**src/rtl/count_down_timer_pkg.sv**
```systemverilog
// rtl/count_down_timer_pkg.sv - state encodings and defaults for the count-down timer
package count_down_timer_pkg;

    typedef enum logic [1:0] {
        ST_IDLE  = 2'd0,
        ST_RUN   = 2'd1,
        ST_PAUSE = 2'd2,
        ST_DONE  = 2'd3
    } state_t;

    localparam logic [3:0] RELOAD_DEF_C = 4'hF;

endpackage

```
**src/rtl/count_down_timer_prescaler.sv**
```systemverilog
// rtl/count_down_timer_prescaler.sv - free-running prescaler with an enable-qualified terminal flag
module count_prescaler #(
    parameter int PRESCALE_W = 25
) (
    input  logic clk,
    input  logic rst,
    input  logic clr,
    input  logic en,
    output logic term
);

    logic [PRESCALE_W-1:0] cnt;

    always_ff @(posedge clk) begin
        if (rst || clr) begin
            cnt <= '0;
        end else if (en) begin
            cnt <= cnt + PRESCALE_W'(1);
        end
    end

    // Only a live (enabled) all-ones count is a step; a frozen one must not repeat it.
    assign term = en && (cnt == '1);

endmodule

```
**src/rtl/count_down_timer.sv**
```systemverilog
// rtl/count_down_timer.sv - loadable, pausable prescaled down-counter driving the LEDs
module count_down_timer
    import count_down_timer_pkg::*;
#(
    parameter int                PRESCALE_W = 25,
    parameter int                CNT_W      = 4,
    parameter logic [CNT_W-1:0]  RELOAD_DEF = CNT_W'(RELOAD_DEF_C)
) (
    input  logic             clk,
    input  logic             rst,
    input  logic             load,
    input  logic [CNT_W-1:0] load_val,
    input  logic             start,
    input  logic             pause,
    input  logic             wrap_en,
    output logic [CNT_W-1:0] count_out,
    output logic             tick,
    output logic             done,
    output logic             running
);

    state_t           state;
    state_t           state_next;
    logic [CNT_W-1:0] reload_reg;
    logic [CNT_W-1:0] count_next;
    logic             tick_next;
    logic             presc_clr;
    logic             presc_en;
    logic             term;

    // Prescaler controls kept outside the FSM block so term never feeds back into it.
    assign presc_en  = !load && (state == ST_RUN) && !pause;
    assign presc_clr = load || (state == ST_IDLE) || ((state == ST_DONE) && start);

    count_prescaler #(
        .PRESCALE_W (PRESCALE_W)
    ) u_prescaler (
        .clk  (clk),
        .rst  (rst),
        .clr  (presc_clr),
        .en   (presc_en),
        .term (term)
    );

    always_comb begin
        state_next = state;
        count_next = count_out;
        tick_next  = 1'b0;
        if (load) begin
            state_next = ST_IDLE;
            count_next = load_val;
        end else begin
            case (state)
                ST_IDLE: begin
                    if (start) state_next = ST_RUN;
                end
                ST_RUN: begin
                    if (pause) begin
                        state_next = ST_PAUSE;
                    end else if (term) begin
                        if (count_out != '0) begin
                            count_next = count_out - CNT_W'(1);
                            tick_next  = 1'b1;
                        end else if (wrap_en) begin
                            count_next = reload_reg;
                            tick_next  = 1'b1;
                        end else begin
                            state_next = ST_DONE;
                        end
                    end
                end
                ST_PAUSE: begin
                    if (!pause) state_next = ST_RUN;
                end
                ST_DONE: begin
                    if (start) begin
                        state_next = ST_RUN;
                        count_next = reload_reg;
                    end
                end
                default: state_next = ST_IDLE;
            endcase
        end
    end

    always_ff @(posedge clk) begin
        if (rst) begin
            state      <= ST_IDLE;
            reload_reg <= RELOAD_DEF;
            count_out  <= RELOAD_DEF;
            tick       <= 1'b0;
            done       <= 1'b0;
            running    <= 1'b0;
        end else begin
            state     <= state_next;
            count_out <= count_next;
            tick      <= tick_next;
            done      <= (state_next == ST_DONE);
            running   <= (state_next == ST_RUN);
            if (load) reload_reg <= load_val;
        end
    end

endmodule
```
**config.mk**
```make
export PLATFORM = asap7
export DESIGN_NAME = count_down_timer
export DESIGN_NICKNAME = d
export VERILOG_FILES = /design/src/rtl/count_down_timer_pkg.sv /design/src/rtl/count_down_timer_prescaler.sv /design/src/rtl/count_down_timer.sv
export SDC_FILE = /design/constraint.sdc
export NUM_CORES = 1
export LEC_CHECK = 0
export BUFFER_PORTS_ARGS = -buffer_cell BUFx2_ASAP7_75t_R
export CORE_MARGIN = 1.2
export CORE_UTILIZATION = 40
export CORNER = BC
export DETAILED_ROUTE_END_ITERATION = 10
export GPL_TIMING_DRIVEN = 0
export PLACE_DENSITY = 0.65
export SYNTH_ARGS = -nofsm -noshare
export SYNTH_HDL_FRONTEND = slang
export SYNTH_SLANG_ARGS = --single-unit
```
**constraint.sdc**
```tcl
# times in ps, capacitances in fF
create_clock -name clk -period 251 [get_ports clk]
set_clock_uncertainty 20 [all_clocks]
set_input_delay 12.55 -clock clk [delete_from_list [all_inputs] [get_ports clk]]
set_output_delay 12.55 -clock clk [all_outputs]
set_load 5 [all_outputs]
```
* Yosys cells after proc, flatten, opt, wreduce, memory -nomap -nowiden *
Index checks and enable logic that the tools add are counted.

operators by class
  bitwise operators = 2
  equality and inequality tests = 10
  reduce and logical (&&, ||, !) cells = 15
  add/subtract/negate cells = 2
  multiplexer cells = 17

operators by type and width
  cell                                                 count
  adder 25 x 1 -> 25 bit, second input constant        1
  equality test 25 bit, second input constant          1
  2-to-1 mux 4 bit                                     6
  2-to-1 mux 2 bit                                     7
  != test 3 bit, second input constant                 3
  case mux 4 bit (2 select lines)                      1
  equality test 2 bit, second input constant           3
  case mux 2 bit (3 select lines)                      1
  AND reduction 5 bit                                  1
  OR reduction 5 bit                                   1
  equality test 2 x 1 -> 1 bit, second input constant  2
  logical AND 1 bit                                    4
  != test 4 x 3 -> 1 bit, second input constant        1
  nonzero test 4 bit                                   1
  subtractor 4 x 1 -> 4 bit, second input constant     1
  logical OR 1 bit                                     3
  nonzero test 3 bit                                   1
  logical NOT 1 bit                                    2
  logical NOT 2 bit                                    1
  2-to-1 mux 1 bit                                     2
  NOT 1 bit                                            2
  OR reduction 2 bit                                   1

word-level totals
  bits of input ports = 10
  logic and storage cells = 53
  register bits after elaboration = 38
  output and inout bits = 7

* Logic depth before layout (Yosys ltp) *
Gate-level depths: netlist of run 1.

  depth in word-level cells = 9
  gate-level depth with buffers = 9
  depth with buffers taken out = 6

* By module *
Synthesis of run 1 repeated with hierarchy kept, for this count alone.

second synthesis, totals
  cell total of the unflattened synthesis = 247
  area, all modules = 31.274 sq um

modules (own cells, without submodules)
  module            sequential area each (sq um)  area an instance (sq um)  cells each  times used
  count_prescaler   7.290                         20.266                    158         1
  count_down_timer  3.791                         11.008                    89          1

* Worst setup path after synthesis of run 1 *
No wires, ideal clock.

  path kind = reg2reg
  from = reg state[1]
  to = reg count_out[3]
  setup slack = -8.9 ps
  clock period less this slack = 259.9 ps
  data arrival time = 230.8 ps
  setup time = 9.1 ps
  path buffers = 3
  data required time = 221.9 ps
  stages on the path, launching flop included = 10
  cells stage by stage = DFFHQNx1 BUFx2 INVx2 OR5x1 BUFx3 OR5x1 OA211x2 BUFx6f OR2x2 AO221x2

between the ends
  cells in the longest elaborated chain, start to end = 6
  elaborated cells on any way between the ends = 13
  those cells by class = eq/ne (6); mux (2); reduce/logical (5)

ends and longest elaborated chain
  what                            RTL line                                        source
  start: declaration              count_down_timer.sv:22                          state_t state;
  start signal: assignment        count_down_timer.sv:95                          state <= state_next;
  equality test 2 x 1 -> 1 bit    count_down_timer.sv:32, count_down_timer.sv:53
  logical AND 1 bit (2 in a row)  count_down_timer.sv:32                          assign presc_en = !load && (state == ST_RUN) && !pause;
  logical AND 1 bit               count_down_timer_prescaler.sv:23                assign term = en && (cnt == '1);
  != test 3 bit (no line)         n/a
  AND reduction 5 bit (no line)   n/a
  end signal: assignment          count_down_timer.sv:96                          count_out <= count_next;
  end: declaration                count_down_timer.sv:16                          output logic [CNT_W-1:0] count_out,

Parallel ways exist; a longest one is shown, timed or not.
A chain may end at the register's enable or synchronous reset.

* Final worst setup path of run 1 *
  from = reg u_prescaler.cnt[21]
  to = reg count_out[3]

between the ends
  cells in the longest elaborated chain, start to end = 4

ends and longest elaborated chain
  what                           RTL line                          source
  start: declaration             count_down_timer_prescaler.sv:12  logic [PRESCALE_W-1:0] cnt;
  start signal: assignment       count_down_timer_prescaler.sv:18  cnt <= cnt + PRESCALE_W'(1);
  equality test 25 bit           count_down_timer_prescaler.sv:23
  logical AND 1 bit              count_down_timer_prescaler.sv:23
  != test 3 bit (no line)        n/a
  AND reduction 5 bit (no line)  n/a

Every way passes these cells.

==> results.md, run 1 <==
- Status: finished, final reports clean
- Die height: around 11 um
- Register area share after synthesis: 0.4069
- # setup viols final: 0
- N_diodes: 0
- # clock sinks: 38
- Most frequent CP cell: OR5x1
- Vias in the first global route: 1786
- Fmax: 4.070 GHz
- Top cells by count, synth: DFFHQNx1 (38), NAND2x1 (25), OR2x2 (20)
- Post-layout min period: 245.7 ps
- Crit. End Element: register
- CP max FO: 8
- Synth area leader: DFFHQNx1
- Area of the mapped netlist: ~27 um^2
- Cell count after synthesis: 211
- Startpoint Class: register
- Post-synth top area share: 0.4069
- Setup CP Type: register to register
- Final Core Density: 0.5077
- Ys flop type: DFFHQNx1
- Critical Path RT: 269 ps
- Yosys cell types: 30
- Max cap viols: 0
- Total GRT Usage: 0.05025
- Fin area: 33.75 um^2
- Max IR drop VDD: roughly 3000 uV
- Worst-Skew Late Latency: 38 ps
- Die W: 10.65 um
- Starting density of the core: 0.4096
- Most numerous cell in the Yosys netlist: DFFHQNx1
- M3 routed WL: 216 um
- Wire length on M2: roughly 180 um
- GRT overflow: 0
- Global-route wire length before repair: 746 um
- Placement Cell Area: 30.02 um^2
- CTS tree: done
- Crit-path leading delay family: simple AND/OR/NAND/NOR gates
- Worst Tran Pin Value: 42.91 ps
- Crit path cell chain: OR5x1 > OR3x1 > OR5x1 > OA211x2 > OR2x2 > AO221x2
- Async SR Flop Fraction: 0
- Drt first pass iters: 4
- Area delta synth->final: 23.93%
- Final hold violations: 0
- 1st-iter DRT viols: 25
- Rows: 30
- Crit path largest cell delay: 44 ps
- Tcrit/Tclk final: 0.9789
- Top-Level Pins: 17
- Routed Antenna Nets: 0
- Pre-CTS setup slack: -13.01 ps
- #FFs+latches synth: 38
- Final HPWL DP: 292.4 um
- M4 routed WL: about 23 um
- Average size of a mapped cell: 0.1291 um^2
- Arrival time worst endpoint: 264 ps
- Layout net count: 279
- Area of the die: 113.4 um^2
- Final Worst Setup Slack: 5.303 ps
- Drt total wl: 439 um
- Fillers: ~350
- Synth top area cells: DFFHQNx1 (41%), NAND2x1 (8.0%), OR2x2 (6.4%)
- Remaining DRCs: 0
- Via density: 5.676
- Drt wl/cell: approximately 1.3 um
- Net Count, Synth: 221
- CORE AREA: 66.48 um^2
- Max-slew headroom: 0.8659
- PortBufs: 14
- Root Driver: BUFx2
- Largest net degree at the start of global routing: 12
- Slowest cell on crit path: DFFHQNx1
- Leak pwr: 23.50 nW
- CTS buffer count: 5
- Worst min path class: input port to register
- CP Buf/Inv Count: 0
- Synth warnings: 1
- Power Dens Cells: 12540 nW/um^2
- H-tree levels: 2
- Share of cells above drive strength 1: 0.4593
- Max reg flops: 25
- Reg clk slew, reported paths: 25 ps
- Routed via count: 1873
- Fin. max-slew vios: 0
- CTS max path bufs: 2
- Routability cong.: 0.5205
-- cells by family after synthesis --
logic type,after synthesis,share of synthesized area
XOR/XNOR,9,0.05300
buffers and inverters,27,0.06263
AO/OA/AOI/OAI,32,0.1231
flip-flops,38,0.4069
AND/OR/NAND/NOR,105,0.3544
-- cell usage in the layout (no fill, tap or decap), types with 2 or more instances in the layout --
master,n
AND2x2,10
AND3x1,18
AO21x1,17
BUFx2,44
BUFx3,22
DFFHQNx1,38
INVx1,15
NAND2x1,25
NOR2x1,6
OA211x2,4
OA21x2,2
OAI21x1,5
OR2x2,20
OR3x1,7
OR3x2,2
OR3x4,2
OR4x1,8
OR5x1,3
XOR2x2,8
-- metal layers --
layer,vias to the layer above,global-route usage,share of wire
M6,0,0,0
M2,972,0.1115,0.42
M7,-,0,0
M4,13,0.01614,0.052
M1,823,-,-
M3,65,0.09856,0.49
M5,0,0.01824,0.032
-- through the flow --
stage          hold slack [ps]  total power (W)  setup TNS (ps)  cells
6_report                 1.747        0.0004232               0    330
5_1_grt                  1.512        0.0004344         -0.2339    330
4_1_cts                 0.9560        0.0004269          -1.907    319
3_5_place_dp             17.50        0.0002840          -35.69    285
3_3_place_gp             17.64        0.0002840          -37.52    285
2_1_floorplan            10.90        0.0002756          -3.466    211
-- path summary, 6_finish.rpt --
| check | start | endpoint | slack, ps | depth (start not counted) |
|---|---|---|---|---|
| worst max-delay path | u_prescaler.cnt[21] | count_out[3] | 5 | 6 |
| worst min-delay path | wrap_en | tick | 2 | 5 |
| worst max register to register | u_prescaler.cnt[21] | count_out[3] | 5 | 6 |
| worst min register to register | u_prescaler.cnt[1] | u_prescaler.cnt[1] | 25 | 2 |
-- worst reg2reg max path: stages (launching register included) --
cell	delay (ps)
DFFHQNx1	44
OR5x1	40
OR3x1	29
OR5x1	34
OA211x2	34
OR2x2	21
AO221x2	24
-- report_power, final --
part           switching [W]  internal, W  total (W)
clock network      0.0000746    0.0000684   0.000143
logic              0.0000217    0.0000239  0.0000455
registers         0.00000384     0.000231   0.000235
total               0.000100     0.000323   0.000423
-- layout make-up --
type,instances,area (um^2),share of cell area
inverter,16,0.7144,0.02117
multi-input combinational,146,14.48,0.4289
sequential,38,11.08,0.3283
timing repair buffer,52,4.082,0.1210
clock buffer,8,0.7873,0.02333
tap,60,1.750,0.05184
buffer,10,0.8602,0.02549
-- what timing repair did --
item / CTS / global route
hold buffers: 18 / 0
gates resized for setup: 0 / 2
setup buffers: 8 / 12
pin swaps: 5 / 8
setup endpoints to repair: 4 / 5
hold endpoints to repair: 13 / 0
No activity file was read; power rests on OpenSTA's default activity.
==> inputs of run 2 (changes only) <==
--- a/config.mk
+++ b/config.mk
@@ -9,9 +9,11 @@
 export CORE_MARGIN = 1.2
 export CORE_UTILIZATION = 40
 export CORNER = BC
+export CTS_BUF_LIST = BUFx4_ASAP7_75t_R BUFx8_ASAP7_75t_R
 export DETAILED_ROUTE_END_ITERATION = 10
 export GPL_TIMING_DRIVEN = 0
 export PLACE_DENSITY = 0.65
+export SETUP_SLACK_MARGIN = 30.0
 export SYNTH_ARGS = -nofsm -noshare
 export SYNTH_HDL_FRONTEND = slang
 export SYNTH_SLANG_ARGS = --single-unit
==> run 2 against run 1 <==
  * Core utilization rose by 2.1 points
  * Highest routed layer unchanged
  * Die area did not move
  * Worst hold slack got worse by 0.053 ps
  * Power rose by 3.1%
  * Critical endpoint unchanged
  * Register-to-register slack lost 5 ps
  * First-iteration DRC count grew to 2.7 times the previous value
  * Wire length up 4.6%
==> results.md, run 2 (same netlist as run 1, synthesis figures left out) <==
- Status: finished, final reports clean
- Fmax: 3.995 GHz
- H-tree levels: 2
- # setup viols final: 0
- Inst Count DP: 285
- Setup crit start: u_prescaler.cnt[22]
- Rows: 30
- Area of the die: 113.4 um^2
- Startpoint Class: register
- Via density: 5.694
- Routed Antenna Nets: 0
- Power Dens Cells: 12400 nW/um^2
- CORE AREA: 66.48 um^2
- 1st-iter DRT viols: 68
- Fillers: between 300 and 400
- Crit. End Element: register
- Final hold violations: 0
- Critical Path RT: between 200 and 300 ps
- M3 routed WL: 218 um
- Reg clk slew, reported paths: 17 ps
- Max reg flops: 25
- Setup CP Type: register to register
- CTS buffer count: 5
- RSZ-0062 raised after global routing: yes
- CTS tree: done
- Fin Setup TNS: 0 ps
- Pre-CTS setup slack: -13.29 ps
- PortBufs: 14
- Launch point of the worst reg-to-reg path: u_prescaler.cnt[22]
- Layout Cells excl Fill: 340
- Tcrit/Tclk final: 0.9972
- GRT overflow: 0
- Vias in the first global route: 1841
- Worst reg2reg path depth: 7
- Final Core Density: 0.5292
- M4 routed WL: 31 um
- Drt first pass iters: 2
- Fin. max-slew vios: 0
- Routability cong.: between 0.5 and 0.6
- Max cap viols: 0
- Final HPWL DP: between 200 and 300 um
- Final Worst Setup Slack: 0.7134 ps
- Share of cells above drive strength 1: 0.4821
- FF-to-FF End: count_out[3]
- CP max FO: 8
- Arrival time worst endpoint: about 270 ps
- Max-slew headroom: 0.8671
- Top-Level Pins: 17
- Layout net count: between 200 and 300
- Root Driver: BUFx4
- Most frequent cells in the layout: BUFx2 (38), DFFHQNx1 (38), BUFx3 (27)
- CTS max path bufs: 2
- Die W: 10.65 um
- Worst min path class: input port to register
- Max IR drop VDD: 3521 uV
- Drt wl/cell: 1.350 um
- Reg2reg setup slack: a little over 0.7 ps
- Post-layout min period: 250.3 ps
- Leak pwr: approximately 26 nW
- Worst-Skew Late Latency: 42 ps
- Total GRT Usage: 0.05130
- Critical Path End: count_out[3]
- # clock sinks: 38
- Wire length on M2: 194 um
- N_diodes: 0
- Area delta synth->final: 29.18%
- Hold slack final: 1.694 ps
- Drt total wl: approximately 460 um
- Largest net degree at the start of global routing: 12
- Die height: approximately 11 um
- Worst Tran Pin Value: 42.52 ps
- Routed via count: roughly 1900
- Remaining DRCs: 0
- Global-route wire length before repair: 763 um
- Starting density of the core: 0.4096
run 2: changes by cell type in the layout (fill, tap and decap cells not counted), moves of 4 or more:
| cell | change |
|---|---|
| BUFx2 | -6 |
| BUFx3 | +5 |
| BUFx4 | +6 |
| BUFx6f | +4 |
run 2: metrics by stage:
stage,cell area [um^2],total power (W)
6_report,35.18,0.0004363
5_1_grt,35.18,0.0004464
4_1_cts,34.15,0.0004376
3_5_place_dp,30.05,0.0002840
3_3_place_gp,30.05,0.0002839
2_1_floorplan,27.28,0.0002757
run 2: layout make-up:
type                            count  area [um^2]  area share
Timing Repair Buffer               61        4.957      0.1409
Clock buffer                        7       0.7873     0.02238
Inverter                           16       0.7582     0.02155
Clock inverter                      1      0.05832    0.001658
Buffer                             11        1.123     0.03191
Tap cell                           60        1.750     0.04973
Sequential cell                    38        11.08      0.3150
Multi-Input combinational cell    146        14.67      0.4169
run 2: worst min-delay path by stage:
stage                start       endpoint  slack (ps)  depth (start not counted)
6_report              load           done           2                          5
4_1_cts               load           done         -14                          4
3_5_place_dp          load           done          19                          3
2_1_floorplan  load_val[1]  reload_reg[1]          11                          2
3_3_place_gp           rst  reload_reg[3]          19                          2
5_1_grt               load           done           2                          5
run 2: what timing repair did:
action                                 4_1_cts  5_1_grt
hold buffers                                19        1
gates resized for setup                      2       10
setup endpoints to repair                   17       30
pin swaps                                   14       15
endpoints found under the hold margin       14        3
setup buffers                               20        7
run 2: critical path: stages, from the launching register on:
cell	delay, ps
DFFHQNx1	42
OR5x1	39
OR3x1	28
OR5x1	37
OA211x2	26
BUFx6f	16
OR2x2	16
AO221x2	24
run 2: per-layer routing:
metal,track usage,part of all wire,vias to the layer above
M2,0.1122,0.42,1013
M1,-,-,843
M6,0,0,0
M7,0,0,-
M5,0.01824,0.031,0
M4,0.01614,0.068,15
M3,0.1024,0.47,65
run 2: power by group:
group | internal [W] | total [W] | switching (W) | leakage (nW)
Clock | 0.0000763 | 0.000153 | 0.0000767 | 0.641
Sequential | 0.000232 | 0.000235 | 0.00000383 | 6.01
Combinational | 0.0000256 | 0.0000478 | 0.0000222 | 19.0
==> inputs of run 3 (changes only) <==
--- a/config.mk
+++ b/config.mk
@@ -10,10 +10,13 @@
 export CORE_UTILIZATION = 40
 export CORNER = BC
 export CTS_BUF_LIST = BUFx4_ASAP7_75t_R BUFx8_ASAP7_75t_R
+export CTS_CLUSTER_DIAMETER = 10
 export DETAILED_ROUTE_END_ITERATION = 10
 export GPL_TIMING_DRIVEN = 0
 export PLACE_DENSITY = 0.65
 export SETUP_SLACK_MARGIN = 30.0
 export SYNTH_ARGS = -nofsm -noshare
 export SYNTH_HDL_FRONTEND = slang
+export SYNTH_HIERARCHICAL = 1
+export SYNTH_MINIMUM_KEEP_SIZE = 0
 export SYNTH_SLANG_ARGS = --single-unit
==> run 3 against run 2 <==
  * The flow now finishes with violations (negative setup slack)
  * Core utilization shrank 0.29 points
  * Die area grew 11%
  * Register-to-register slack lost 25 ps
  * Critical endpoint is now count_out[2]
  * Design area grew 13%
  * Maximum frequency shrank 9.0%
  * Highest routed layer unchanged
  * Clock power is essentially flat
==> results.md, run 3 <==
- Status: complete, but fails checks
- Failing checks: negative setup slack
- Ys flop type: DFFHQNx1
- Top cells by count, synth: DFFHQNx1 (38), OR3x1 (23), INVx1 (18)
- Rows: 32
- Final hold violations: 0
- Area delta synth->final: 27.18%
- Routability cong.: 0.5451
- Cell count after synthesis: approximately 250
- CTS max path bufs: 2
- Root Driver: BUFx4
- Die height: 11.24 um
- Final Core Density: 0.5262
- FF-to-FF End: count_out[2]
- Launch point of the worst reg-to-reg path: u_prescaler/cnt[1]
- Hold path endpoint: reload_reg[2]
- Startpoint Class: register
- CP max FO: 8
- Hold slack final: 2.811 ps
- Area of the mapped netlist: 31.27 um^2
- CTS tree: done
- GR peak layer: M2
- Layout net count: 330
- Max-slew headroom: 0.8672
- Max cap viols: 0
- Most common cell after layout, fill and taps aside: BUFx2
- Max IR drop VDD: 3090 uV
- Inst Count DP: 326
- Remaining DRCs: 0
- Setup CP Type: register to register
- RSZ-0062 raised after global routing: yes
- CORE AREA: ~76 um^2
- Start point of the worst hold path: load_val[2]
- Fmax: 3.637 GHz
- M2 Use GR: 0.1374
- Hold depth: 5
- Critical Path RT: between 200 and 300 ps
- Adder-cell share of the synthesized area: 0
- Drt first pass iters: 4
- 1st-iter DRT viols: 73
- N_diodes: 0
- Simple-gate share of the synthesized area: 0.3720
- Fin Setup TNS: -123.2 ps
- CTS buffer count: 5
- Synth top area cells: DFFHQNx1 (35%), OR3x1 (6.4%), OAI21x1 (6.0%)
- Vias in the first global route: 2278
- Final Worst Setup Slack: -23.97 ps
- Fin. max-slew vios: 0
- Die W: 11.24 um
- Area of the die: 126.4 um^2
- Leak pwr: 27.58 nW
- Post-synth top area share: 0.3543
- XOR/XNOR share of the synthesized area: 0.02051
- Average size of a mapped cell: 0.1266 um^2
- H-tree levels: 2
- Reg clk slew, reported paths: approximately 17 ps
- Compound-Gate Fraction of Synth Area: 0.1753
- Worst Tran Pin Value: 42.51 ps
- Final HPWL DP: 400.5 um
- M3 Resource Use GR: 0.1190
- Largest family of logic cells by synthesized area: simple AND/OR/NAND/NOR gates
- #FFs+latches synth: 38
- GRT M4 Usage: 0.01638
- Yosys cell types: 33
- Most numerous cell in the Yosys netlist: DFFHQNx1
- Crit. End Element: register
- Drt wl/cell: approximately 1.5 um
- Worst min path class: input port to register
- Routed via count: 2475
- Synth warnings: 33
- Synth area leader: DFFHQNx1
- Routed Antenna Nets: 0
- Register area share after synthesis: 0.3543
- Async SR Flop Fraction: 0
- Net Count, Synth: approximately 260
- Tcrit/Tclk final: 1.096
- Via density: 6.429
- Layout Cells excl Fill: between 300 and 400
- Arrival time worst endpoint: 290 ps
- Setup crit start: u_prescaler/cnt[1]
- Total GRT Usage: 0.05919
- Top-Level Pins: 17
- # clock sinks: 38
- Starting density of the core: 0.4138
- Drt total wl: 596 um
- Most frequent cells in the layout: BUFx2 (45), DFFHQNx1 (33), BUFx3 (25)
- Share of cells above drive strength 1: 0.4704
- Post-layout min period: ~270 ps
- Power Dens Cells: roughly 11000 nW/um^2
- PortBufs: 15
- Max reg flops: 25
- Global-route wire length before repair: 985 um
- GRT overflow: 0
- Worst reg2reg path depth: 10
- Worst-Skew Late Latency: 42 ps
- # setup viols final: 7
- Reg2reg setup slack: -24 ps
- Pre-CTS setup slack: -58.99 ps
- Largest net degree at the start of global routing: 12
## run 3: changes by cell type after synthesis, sizes merged, moves of 4 or more
cell / before / now
OAI21: 5 / 16
AOI21: 0 / 6
OR2: 21 / 13
INV: 16 / 21
OR3: 11 / 25
XOR2: 8 / 4
OR4: 9 / 18
NOR2: 6 / 13
NAND2: 25 / 13
## run 3: area by class of cell
cell class                      count  area (um^2)
Multi-Input combinational cell    174        17.95
Inverter                           21        1.035
Fill cell                         401        35.81
Timing Repair Buffer               66        5.307
Clock inverter                      1      0.05832
Sequential cell                    38        11.15
Clock buffer                        7       0.7873
Tap cell                           64        1.866
Buffer                             14        1.618
## run 3: worst max-delay path: stages (launching register included)
cell and delay [ps]:
DFFHQNx1 45, OR4x2 36, BUFx6f 14, OR5x1 33, OR4x1 26, INVx1 9, AND3x1 22, AOI21x1 19
BUFx3 20, NAND2x1 7, AO21x2 15
## run 3: what timing repair did
| action | 4_1_cts | 5_1_grt |
|---|---|---|
| hold buffers | 24 | 0 |
| cloned | 1 | 0 |
| endpoints found under the hold margin | 23 | 0 |
| pin swaps | 10 | 7 |
| setup endpoints to repair | 10 | 19 |
| gates resized for setup | 10 | 5 |
| setup buffers | 19 | 7 |
## run 3: how the worst max path moves through the flow
stage              endpoint  slack, ps  cells past startpoint
6_report       count_out[2]        -24                     10
2_1_floorplan  count_out[1]        -44                     12
3_3_place_gp   count_out[1]        -59                     12
3_5_place_dp   count_out[1]        -59                     12
4_1_cts        count_out[2]        -23                     10
5_1_grt        count_out[1]        -31                     13
## run 3: where the power goes
group	total (W)	internal (W)	switching, W	leakage [nW]
combinational	0.0000539	0.0000290	0.0000248	20.7
clock	0.000155	0.0000763	0.0000783	0.641
sequential	0.000235	0.000232	0.00000380	6.25
## run 3: cell families (layout without fill, tap and decap cells)
group	after synthesis	count (layout)
AO/OA/AOI/OAI	49	49
buffers and inverters	35	109
XOR/XNOR	4	4
flip-flops	38	38
AND/OR/NAND/NOR	121	121
## run 3: through the flow
step,total power (W),instance area [um^2]
detailed placement,0.0002850,34.48
global placement,0.0002851,34.48
CTS,0.0004446,39.05
floorplan,0.0002758,31.52
finish,0.0004439,39.77
global route,0.0004548,39.77
## run 3: metal layers
layer / wire length [um] / part of all wire
M3: 289 / 0.48
M5: 9 / 0.015
M2: 246 / 0.41
M7: 0 / 0
M6: 0 / 0
M4: 50 / 0.084
